==> config.mk <==
export PLATFORM = ihp-sg13g2
export DESIGN_NAME = mem_arbiter
export DESIGN_NICKNAME = d
export VERILOG_FILES = /design/src/rtl/mem_arbiter.sv
export SDC_FILE = /design/constraint.sdc
export NUM_CORES = 1
export LEC_CHECK = 0
export BUFFER_PORTS_ARGS = -buffer_cell sg13g2_buf_2
export CORE_AREA = 20 20 83 86
export DETAILED_ROUTE_END_ITERATION = 8
export DIE_AREA = 0 0 103 106
export GPL_TIMING_DRIVEN = 0
export PLACE_DENSITY = 0.82
export SLEW_MARGIN = 0
export SYNTH_ARGS = -nofsm -noshare
export SYNTH_HDL_FRONTEND = slang
export SYNTH_SLANG_ARGS = --single-unit
export TNS_END_PERCENT = 1
==> constraint.sdc <==
create_clock -name clk -period 1.37 [get_ports clk]
set_input_delay 0.274 -clock clk [delete_from_list [all_inputs] [get_ports clk]]
set_output_delay 0.274 -clock clk [all_outputs]
set_load 0.05 [all_outputs]
==> src/rtl/mem_arbiter.sv <==
// mem_arbiter
//   Shares one external Mem FIFO between NUM_REQ producers and a single
//   valid/ready consumer. The write side round-robins producer requests into
//   the FIFO write port and stops granting while the FIFO is full. The read
//   side keeps one output slot filled, hiding Mem's registered read latency.
//   It never reads an empty FIFO and never writes a full one.
//
// Ports
//   clk, reset      clock; synchronous active-high reset
//   req_i           per-producer request, held with data until granted
//   data_i          producer words, producer k at [k*DATA_WIDTH +: DATA_WIDTH]
//   gnt_o           one-hot/zero combinational grant; word is written this cycle
//   out_valid_o     output slot holds a word
//   out_ready_i     consumer accepts the word in the slot
//   out_data_o      consumer word, straight from Mem.Data_o
//   mem_wen_o       Mem.WEnable_i
//   mem_ren_o       Mem.REnable_i
//   mem_wdata_o     Mem.Data_i (zero when nothing is granted)
//   mem_data_i      Mem.Data_o
//   mem_empty_i     Mem.Empty_o
//   mem_full_i      Mem.Full_o
//   level_o         FIFO occupancy, 0..2**ADDR_WIDTH
module mem_arbiter #(
  parameter int NUM_REQ    = 4,
  parameter int DATA_WIDTH = 8,
  parameter int ADDR_WIDTH = 5
) (
  input  logic                          clk,
  input  logic                          reset,
  input  logic [NUM_REQ-1:0]            req_i,
  input  logic [NUM_REQ*DATA_WIDTH-1:0] data_i,
  output logic [NUM_REQ-1:0]            gnt_o,
  output logic                          out_valid_o,
  input  logic                          out_ready_i,
  output logic [DATA_WIDTH-1:0]         out_data_o,
  output logic                          mem_wen_o,
  output logic                          mem_ren_o,
  output logic [DATA_WIDTH-1:0]         mem_wdata_o,
  input  logic [DATA_WIDTH-1:0]         mem_data_i,
  input  logic                          mem_empty_i,
  input  logic                          mem_full_i,
  output logic [ADDR_WIDTH:0]           level_o
);

  localparam int PTR_W = $clog2(NUM_REQ);
  localparam int LVL_W = ADDR_WIDTH + 1;
  localparam logic [LVL_W-1:0] DEPTH = LVL_W'(1) << ADDR_WIDTH;

  // Same bit layout as data_i, indexed per producer.
  logic [NUM_REQ-1:0][DATA_WIDTH-1:0] words;
  assign words = data_i;

  logic [PTR_W-1:0]      rr;
  logic [PTR_W-1:0]      sel;
  logic [PTR_W:0]        idx;
  logic                  found;
  logic [NUM_REQ-1:0]    gnt;
  logic                  wen;
  logic                  ren;
  logic [DATA_WIDTH-1:0] wdata;
  logic                  valid;
  logic [LVL_W-1:0]      level;

  // ---------------------------------------------------------------------------
  // Round-robin arbitration. Scan rr, rr+1, ... (mod NUM_REQ) and grant the
  // first requester. idx carries one spare bit so rr+i never overflows before
  // the modulo wrap. Full and reset suppress every grant.
  // ---------------------------------------------------------------------------
  always_comb begin
    gnt   = '0;
    sel   = '0;
    idx   = '0;
    found = 1'b0;
    if (!reset && !mem_full_i) begin
      for (int i = 0; i < NUM_REQ; i++) begin
        idx = {1'b0, rr} + (PTR_W+1)'(i);
        if (idx >= (PTR_W+1)'(NUM_REQ))
          idx = idx - (PTR_W+1)'(NUM_REQ);
        if (!found && req_i[idx[PTR_W-1:0]]) begin
          found                 = 1'b1;
          gnt[idx[PTR_W-1:0]]   = 1'b1;
          sel                   = idx[PTR_W-1:0];
        end
      end
    end
  end

  assign wen = |gnt;

  // One-hot grant lets the write mux be a plain AND-OR; no grant gives zero.
  always_comb begin
    wdata = '0;
    for (int k = 0; k < NUM_REQ; k++)
      if (gnt[k])
        wdata = wdata | words[k];
  end

  // After granting producer k, priority starts just past k.
  always_ff @(posedge clk) begin
    if (reset)
      rr <= '0;
    else if (wen)
      rr <= (sel == PTR_W'(NUM_REQ-1)) ? '0 : sel + 1'b1;
  end

  // ---------------------------------------------------------------------------
  // Read side. A read is issued whenever the slot is empty or being emptied this
  // cycle. Mem.Data_o updates on the next edge, which is exactly when the slot
  // becomes valid. While the consumer stalls, no read is issued, so Mem.Data_o
  // and therefore out_data_o hold still.
  // ---------------------------------------------------------------------------
  assign ren = !reset && !mem_empty_i && (!valid || out_ready_i);

  always_ff @(posedge clk) begin
    if (reset)
      valid <= 1'b0;
    else if (ren)
      valid <= 1'b1;
    else if (valid && out_ready_i)
      valid <= 1'b0;
  end

  // ---------------------------------------------------------------------------
  // Occupancy of Mem itself (the output slot is not counted).
  // ---------------------------------------------------------------------------
  always_ff @(posedge clk) begin
    if (reset)
      level <= '0;
    else begin
      case ({wen, ren})
        2'b10:   level <= level + 1'b1;
        2'b01:   level <= level - 1'b1;
        default: level <= level;
      endcase
    end
  end

`ifndef SYNTHESIS
  always_ff @(posedge clk) begin
    if (!reset) begin
      assert (!(ren && level == '0))
        else $error("mem_arbiter: read issued with level 0");
      assert (!(wen && level == DEPTH))
        else $error("mem_arbiter: write issued with FIFO at capacity");
    end
  end
`endif

  assign gnt_o       = gnt;
  assign mem_wen_o   = wen;
  assign mem_ren_o   = ren;
  assign mem_wdata_o = wdata;
  assign out_valid_o = valid;
  assign out_data_o  = mem_data_i;
  assign level_o     = level;

endmodule

# ---- After elaboration in Yosys (flattened, before gate mapping)
# Index checks and enable logic that the tools add are counted.
dict set report word_totals {
  memories 0
  output_inout_bits 29
  latchBits 0
  mem_bits_rw 0
  rom_bits 0
  reg_bits 9
}
dict set report classes {
  mul 0
  reduce_logical 22
  n_mux 51
  div 0
  order_cmp 12
  bitwise_logic 6
  n_eq_ne 3
  add_sub_neg 10
  n_shift 0
}
# op count
set ops {}
lappend ops {{4-bit 2-to-1 mux} 8}
lappend ops {{8-bit 2-to-1 mux} 4}
lappend ops {{2-bit 2-to-1 mux} 14}
lappend ops {{8-bit bitwise OR} 3}
lappend ops {{1-bit 2-to-1 mux} 16}
lappend ops {{2-bit by 3-bit < comparator with 1-bit output, second input constant} 4}
lappend ops {{4-bit bitwise OR} 3}
lappend ops {{6-bit one-hot mux with 2 select lines} 1}
lappend ops {{1-bit logical AND} 11}
lappend ops {{3-bit greater-or-equal comparator, second input constant} 3}
lappend ops {{1-bit binary-select mux with 2-bit select} 4}
lappend ops {{1-bit demux with 2-bit select} 4}
lappend ops {{2-bit by 1-bit greater-or-equal comparator with 1-bit output, second input constant} 4}
lappend ops {{2-bit by 1-bit subtractor with 2-bit output, second input constant} 4}
lappend ops {{1-bit logical NOT} 7}
lappend ops {{2-bit by 2-bit adder with 3-bit output, second input constant} 2}
lappend ops {{6-bit by 1-bit adder with 6-bit output, second input constant} 1}
lappend ops {{6-bit by 1-bit subtractor with 6-bit output, second input constant} 1}
lappend ops {{2-bit == test, second input constant} 2}
lappend ops {{2-bit nonzero test} 2}
lappend ops {{4-bit OR reduction} 1}
lappend ops {{2-bit by 1-bit adder with 3-bit output, second input constant} 1}
lappend ops {{2-bit by 3-bit greater-or-equal comparator with 1-bit output, second input constant} 1}
lappend ops {{2-bit by 1-bit adder with 2-bit output, second input constant} 1}
lappend ops {{other kinds (2)} 2}

# ---- Logic depth before layout (Yosys ltp)
# Gate-level depths: netlist (run 1).
dict set report depth {
  word_depth 26
  ltp_mapped 7
  mapped_depth_nobuf 6
}

# ---- Least setup slack after synthesis (run 1)
# Ideal clock, no wire load.
dict set report synth_path {
  kind {input to output}
  startpoint {in reset}
  endpoint {out mem_wdata_o[0]}
  slack_ps -244
  stages 5
  arrival_ps 1340
  path_cell_list {nor2_1 nand3_1 a21oi_1 a22oi_1 nand3_1}
}
dict set report synth_via {
  word_cells_on_any_way 10
}
# element line
set synth_rtl {}
lappend synth_rtl {{start, declared} 29} ;# input logic reset,
lappend synth_rtl {{1-bit logical NOT *} 74} ;# if (!reset && !mem_full_i) begin
lappend synth_rtl {{1-bit logical AND *} 74}
lappend synth_rtl {{4-bit 2-to-1 mux *} 74}
lappend synth_rtl {{named net gnt_o[1]} 32} ;# output logic [NUM_REQ-1:0] gnt_o,
lappend synth_rtl {{8-bit 2-to-1 mux *} 94} ;# if (gnt[k])
lappend synth_rtl {{8-bit bitwise OR} 95} ;# wdata = wdata | words[k];
lappend synth_rtl {{8-bit 2-to-1 mux *} 94}
lappend synth_rtl {{8-bit bitwise OR} 95}
lappend synth_rtl {{8-bit 2-to-1 mux *} 94}
lappend synth_rtl {{end, declared} 38} ;# output logic [DATA_WIDTH-1:0] mem_wdata_o,
# The timed path passes the listed nets; every way through them passes the cells marked *.

# ---- Final worst setup path (run 1)
dict set report layout_path {
  startpoint {in req_i[2]}
  endpoint {out mem_wdata_o[7]}
}
dict set report layout_via {
  elab_chain_cells 23
  word_cells_on_any_way 38
}
# element line
set layout_rtl {}
lappend layout_rtl {{start, declared} 30} ;# input logic [NUM_REQ-1:0] req_i,
lappend layout_rtl {{1-bit binary-select mux with 2-bit select} 79} ;# if (!found && req_i[idx[PTR_W-1:0]]) begin
lappend layout_rtl {{1-bit 2-to-1 mux (not written as such)} 79}
lappend layout_rtl {{1-bit 2-to-1 mux} 79}
lappend layout_rtl {{1-bit 2-to-1 mux} 74}
lappend layout_rtl {{1-bit logical NOT} 79}
lappend layout_rtl {{1-bit logical AND} 79}
lappend layout_rtl {{1-bit 2-to-1 mux} 79}
lappend layout_rtl {{1-bit 2-to-1 mux} 74}
lappend layout_rtl {{[7 not listed]} -}
lappend layout_rtl {{4-bit 2-to-1 mux *} 74}
lappend layout_rtl {{8-bit 2-to-1 mux} 94}
lappend layout_rtl {{8-bit bitwise OR} 95}
lappend layout_rtl {{8-bit 2-to-1 mux} 94}
lappend layout_rtl {{8-bit bitwise OR} 95}
lappend layout_rtl {{8-bit 2-to-1 mux} 94}
lappend layout_rtl {{8-bit bitwise OR} 95}
lappend layout_rtl {{8-bit 2-to-1 mux *} 94}
# Every way passes the cells marked *; elsewhere a longest branch is shown, timed or not. The select of a mux whose other input is x is not followed.

==> results of run 1 <==
[registers in the layout, summed over array words and instances (netlist names)]
register,count
level_o,6
rr,2
out_valid_o,1
[repair_timing]
action	4_1_cts	5_1_grt
setup endpoints to repair	10	11
setup buffers	10	2
gates resized for setup	33	7
pin swaps	15	7
hold buffers	0	0
[final timing paths]
path / from / to / slack (ns) / cells after the start
max: req_i[2] / mem_wdata_o[7] / -0.11 / 9
min: mem_empty_i / out_valid_o / 0.26 / 2
max reg2reg: rr[1] / level_o[5] / 0 / 9
min reg2reg: out_valid_o / out_valid_o / 0.35 / 2
[cells by family (layout without fill, tap and decap cells)]
kind of cell	count (synthesis)	after routing
buffers and inverters	25	114
flip-flops	9	9
AO/OA/AOI/OAI	24	24
multiplexers	10	10
other	1	9
AND/OR/NAND/NOR	63	63
XOR/XNOR	1	1
[final cells by class]
type,instances,area share
Timing Repair Buffer,86,0.366
Multi-Input combinational cell,98,0.370
Sequential cell,9,0.161
Tie cell,9,0.0236
Clock buffer,3,0.00983
Buffer,12,0.0439
Inverter,12,0.0242
Clock inverter,1,0.00197
[worst max-delay path: cells and delay by family]
family / cells / cell delay, ns
AOI/OAI and AO/OA: 3 / 0.30
and+or+nand+nor: 2 / 0.26
buffers and inverters: 4 / 0.37
[through the flow]
step,TNS (ns),utilization
6_report,-0.815,0.734
3_5_place_dp,-1.68,0.632
3_3_place_gp,-0.311,0.623
2_1_floorplan,0,-
5_1_grt,-1.55,0.734
4_1_cts,-0.520,0.721
[layer usage]
layer	routed length, microns	track usage	vias to the layer above
Metal5	37	0	-
Metal1	-	-	641
Metal4	130	0	2
Metal2	2640	0.171	538
Metal3	2870	0.122	29
[cells in the final DEF (no fill, tap or decap), types with 3 or more instances in the layout]
cell type,synthesis,routed
a22oi_1,9,9
tiehi,1,9
a21o_1,4,4
inv_1,11,12
nor2_1,11,10
a221oi_1,3,3
mux2_1,10,10
nand2_2,1,3
nand2_1,22,20
nand2b_1,3,3
buf_2,0,64
buf_1,12,20
o21ai_1,3,3
nand3_1,11,11
a21oi_1,5,3
buf_8,1,14
dfrbpq_1,9,7
[power breakdown]
| group | switching [mW] | internal [mW] |
|---|---|---|
| sequential | 0.0217 | 0.410 |
| clock | 0.0612 | 0.0458 |
| combinational | 0.251 | 0.199 |
| total | 0.334 | 0.655 |
==> results.py, run 1 <==
metrics = {
    "outcome": {
        "status": "finished, violations left",
        "violations": "setup timing",
    },
    "sta": {
        "worst_pin_slew_ns": 0.169,
        "slew_viol_final": 0,
        "finClkSkew_ns": 0.00785,
        "rsz0062_at_grt": "yes",
        "slew-limit-headroom": 0.933,
        "timing_hold_violations_final": 0,
        "setup_viol": 11,
        "period_needed_ns": 1.48,
        "fmax_mhz": 674,
        "drv_fanout": 0,
        "period_share": 1.08,
        "fin_ws_ns": -0.114,
        "timing.hold.ws_ns": 0.257,
    },
    "yosys": {
        "ys_seq_area_frac": 0.271,
        "syn_inst": 133,
        "syn_area_per_cell_sq_um": 12.3,
        "synth-xor-area-share": 0.00891,
        "yosys.cell_count.top_type": "nand2_1",
        "yosysWarnings": 1,
        "synth-compound-area-share": 0.162,
        "synthFlopType": "dfrbpq_1",
        "synth_comb_area_leader": "simple AND/OR/NAND/NOR gates",
        "ys_top_cells_by_count": "nand2_1, buf_1, inv_1, nand3_1, nor2_1",
        "synth.top_cell.area_share": 0.271,
        "synth_cell_types": 29,
        "synthTopCellsByArea": "dfrbpq_1, mux2_1, nand2_1, nand3_1, a22oi_1",
        "ys_seq_elements": 9,
        "syn_area_sq_um": 1630,
        "synthMuxAreaShare": 0.111,
        "yosys.area.top_type": "dfrbpq_1",
        "synth-simple-area-share": 0.333,
    },
    "global_routing": {
        "grt_overflow": 0,
        "grt_pass1_wl_mm": 8.36,
        "grt_usage": 0.0715,
        "grt_start_max_net_pins": 9,
        "antenna_found_initial": 0,
        "first_global_vias": 1203,
    },
    "clock_tree": {
        "clk_latency_ns": 0.16,
        "clkTransAtPathRegs_ns": 0.05,
        "cts.sinks": 9,
        "cts_htree_levels": 1,
        "cts.path.max_buffers": 2,
        "cts_root_buffer": "buf_2",
        "cts_made_buffers": 3,
        "cts_tree": "done",
    },
    "final_layout": {
        "drive_above_1_share": 0.400,
        "fin_area_sq_um": 2770,
        "nFillCells": 172,
        "ff_latch_area_sq_um": 445,
        "final_cells": 230,
        "n_antenna_cell": 0,
        "layout.nets": 280,
        "multiInputGateArea_sq_um": 1030,
        "area_growth_pct": 69.9,
    },
    "floorplanning": {
        "placeableCoreArea_sq_um": 3770,
        "pin_count": 78,
        "die_area_sq_um": 10900,
        "start_util": 0.432,
        "rows": 16,
        "die_h_microns": 106,
        "n_tap_cell": 0,
        "die_w_microns": 103,
    },
    "placement": {
        "post_dp_cell_area_sq_um": 2390,
        "dpl.cell_count": 215,
        "dp_slack_ns": -0.212,
        "io_buffers": 69,
        "dp_hpwl_mm": 4.53,
        "gp_congestion": 0.632,
    },
    "critical_path": {
        "endpoint_kind": "primary output",
        "worstPathMaxFanout": 8,
        "criticalPathCategory": "input pin to primary output",
        "crit_arrival_ns": 1.21,
        "cp.required_ns": 1.10,
        "slowest_stage": "nand3_1",
        "startpoint_type": "input pin",
        "critPathMaxStageDelay_ns": 0.15,
        "path_cells": "buf_2 -> or2_2 -> a21o_1 -> a21oi_2 -> buf_8 -> buf_16 -> a22oi_1 -> nand3_1 -> buf_8",
        "crit_top_cell": "buf_8",
    },
    "worst_hold_path": {
        "hold_class": "input pin to flip-flop",
    },
    "flow_run": {
        "drv_cap": 0,
    },
    "detailed_routing": {
        "via_per_inst": 5.26,
        "drc": 0,
        "wire_per_inst_microns": 24.7,
        "drtIter0Drc": 67,
        "vias": 1210,
        "drtAntennaViolNets": 0,
        "first_pass_iters": 4,
        "routed_wl_mm": 5.68,
    },
    "power_and_ir_drop": {
        "powerDensity_nw_per_um2": 357,
        "leakagePower_nw": 92.3,
        "finalPower_mw": 0.990,
        "vdd_drop_max_mv": 1.71,
    },
}
(Power assumes the default switching activity.)
==> run 2: changes to the inputs <==
--- a/config.mk
+++ b/config.mk
@@ -7,10 +7,12 @@
 export LEC_CHECK = 0
 export BUFFER_PORTS_ARGS = -buffer_cell sg13g2_buf_2
 export CORE_AREA = 20 20 83 86
+export CTS_BUF_LIST = sg13g2_buf_8
 export DETAILED_ROUTE_END_ITERATION = 8
 export DIE_AREA = 0 0 103 106
 export GPL_TIMING_DRIVEN = 0
 export PLACE_DENSITY = 0.82
+export SKIP_CTS_REPAIR_TIMING = 1
 export SLEW_MARGIN = 0
 export SYNTH_ARGS = -nofsm -noshare
 export SYNTH_HDL_FRONTEND = slang
==> results.py, run 2 (same netlist as run 1, synthesis figures left out) <==
metrics = {
    "outcome": {
        "status": "finished, violations left",
        "violations": "setup timing",
    },
    "clock_tree": {
        "cts_made_buffers": 3,
        "cts_htree_levels": 1,
        "cts_tree": "done",
        "cts_root_buffer": "buf_8",
        "cts.sinks": 9,
        "clk_latency_ns": 0.12,
        "clkTransAtPathRegs_ns": 0.02,
        "cts.path.max_buffers": 2,
    },
    "final_layout": {
        "n_antenna_cell": 0,
        "ff_latch_area_sq_um": 445,
        "mostFrequentLayoutCell": "buf_2",
        "area_growth_pct": 71.0,
        "drive_above_1_share": 0.416,
        "largest_reg_flops": 6,
        "nFillCells": 172,
        "final_cell_mix": "buf_2, nand2_1, buf_8, buf_1",
        "layout.nets": 276,
        "multiInputGateArea_sq_um": 1030,
        "finish.utilization": 0.738,
    },
    "critical_path": {
        "path_cells": "buf_2 -> inv_2 -> a22oi_1 -> o21ai_1 -> and3_1 -> buf_4 -> buf_16 -> nand2_1 -> nand3_1 -> buf_4",
        "slowest_stage": "and3_1",
        "crit_arrival_ns": 1.15,
        "startpoint_type": "input pin",
        "endpoint_kind": "primary output",
        "cp_top_family": "buffers and inverters",
        "criticalPathCategory": "input pin to primary output",
        "crit_top_cell": "buf_4",
        "cp.required_ns": 1.10,
        "worstPathMaxFanout": 8,
        "critPathMaxStageDelay_ns": 0.13,
        "crit_buf_inv": 5,
    },
    "sta": {
        "worst_pin_slew_ns": 0.156,
        "timing_hold_violations_final": 0,
        "rsz0062_at_grt": "yes",
        "period_share": 1.04,
        "setup_viol": 7,
        "finClkSkew_ns": 0.00185,
        "slew_viol_final": 0,
        "drv_fanout": 0,
        "fin_ws_ns": -0.0491,
        "period_needed_ns": 1.42,
        "slew-limit-headroom": 0.938,
        "fmax_mhz": 705,
    },
    "detailed_routing": {
        "wl_metal2_mm": 2.55,
        "first_pass_iters": 4,
        "wl_metal3_mm": 2.85,
        "drtIter0Drc": 70,
        "routed_wl_mm": 5.62,
        "wire_per_inst_microns": 24.9,
        "vias": 1239,
        "via_per_inst": 5.48,
        "drtAntennaViolNets": 0,
        "drc": 0,
        "wl_metal4_microns": 223,
    },
    "power_and_ir_drop": {
        "powerDensity_nw_per_um2": 401,
        "vdd_drop_max_mv": 3.29,
        "leakagePower_nw": 91.8,
        "finalPower_mw": 1.12,
    },
    "placement": {
        "io_buffers": 69,
        "dp_hpwl_mm": 4.53,
        "gp_congestion": 0.632,
    },
    "floorplanning": {
        "die_w_microns": 103,
        "start_util": 0.432,
        "rows": 16,
        "die_h_microns": 106,
        "die_area_sq_um": 10900,
        "placeableCoreArea_sq_um": 3770,
        "pin_count": 78,
        "n_tap_cell": 0,
    },
    "global_routing": {
        "first_global_vias": 1115,
        "antenna_found_initial": 0,
        "grt_overflow": 0,
        "grt_pass1_wl_mm": 7.58,
        "grt_start_max_net_pins": 9,
        "grt_usage": 0.0652,
    },
    "flow_run": {
        "drv_cap": 0,
    },
    "worst_hold_path": {
        "hold_class": "input pin to flip-flop",
    },
}
==> run 2: cell type report <==
class	count	share of cell area
buffer	13	0.0488
clock buffer	3	0.0254
clock inverter	1	0.00195
inverter	12	0.0260
multi-input combinational	98	0.369
sequential	9	0.160
tie	9	0.0234
timing repair buffer	81	0.346
==> run 2: worst paths after layout <==
check	cells past startpoint	start	slack, ns	end
min	2	mem_empty_i	0.30	out_valid_o
max	10	req_i[3]	-0.05	mem_wdata_o[0]
min reg2reg	2	out_valid_o	0.34	out_valid_o
max reg2reg	8	rr[0]	0.16	level_o[5]
==> run 2: power breakdown <==
part           switching (mW)  internal [mW]  total (mW)
clock network          0.0718          0.163       0.235
logic                   0.249          0.196       0.446
registers              0.0222          0.414       0.436
total                   0.343          0.773        1.12
==> run 2: metal layers <==
layer | vias up | GRT usage | share of wire
Metal5 | - | 0 | 0
Metal4 | 0 | 0 | 0.040
Metal3 | 41 | 0.117 | 0.51
Metal2 | 562 | 0.148 | 0.45
Metal1 | 636 | - | -
==> run 2: stage by stage <==
step	area [sq um]	TNS (ns)	setup WS, ns	hold slack, ns	std cells
after floorplan	1720	0	0.00554	0.349	141
after global placement	2350	-0.311	-0.0480	0.319	210
after detailed placement	2390	-1.68	-0.212	0.337	215
after CTS	2460	-2.13	-0.270	0.292	219
after global routing	2790	-0.754	-0.111	0.300	226
final	2790	-0.216	-0.0491	0.297	226
==> run 2: worst register-to-register path, delay by kind of cell (launching register included) <==
family	cells	stage delay (ns)
DFF	1	0.19
and+or+nand+nor	3	0.31
AOI/OAI and AO/OA	1	0.11
muxes	2	0.30
buffers and inverters	2	0.18
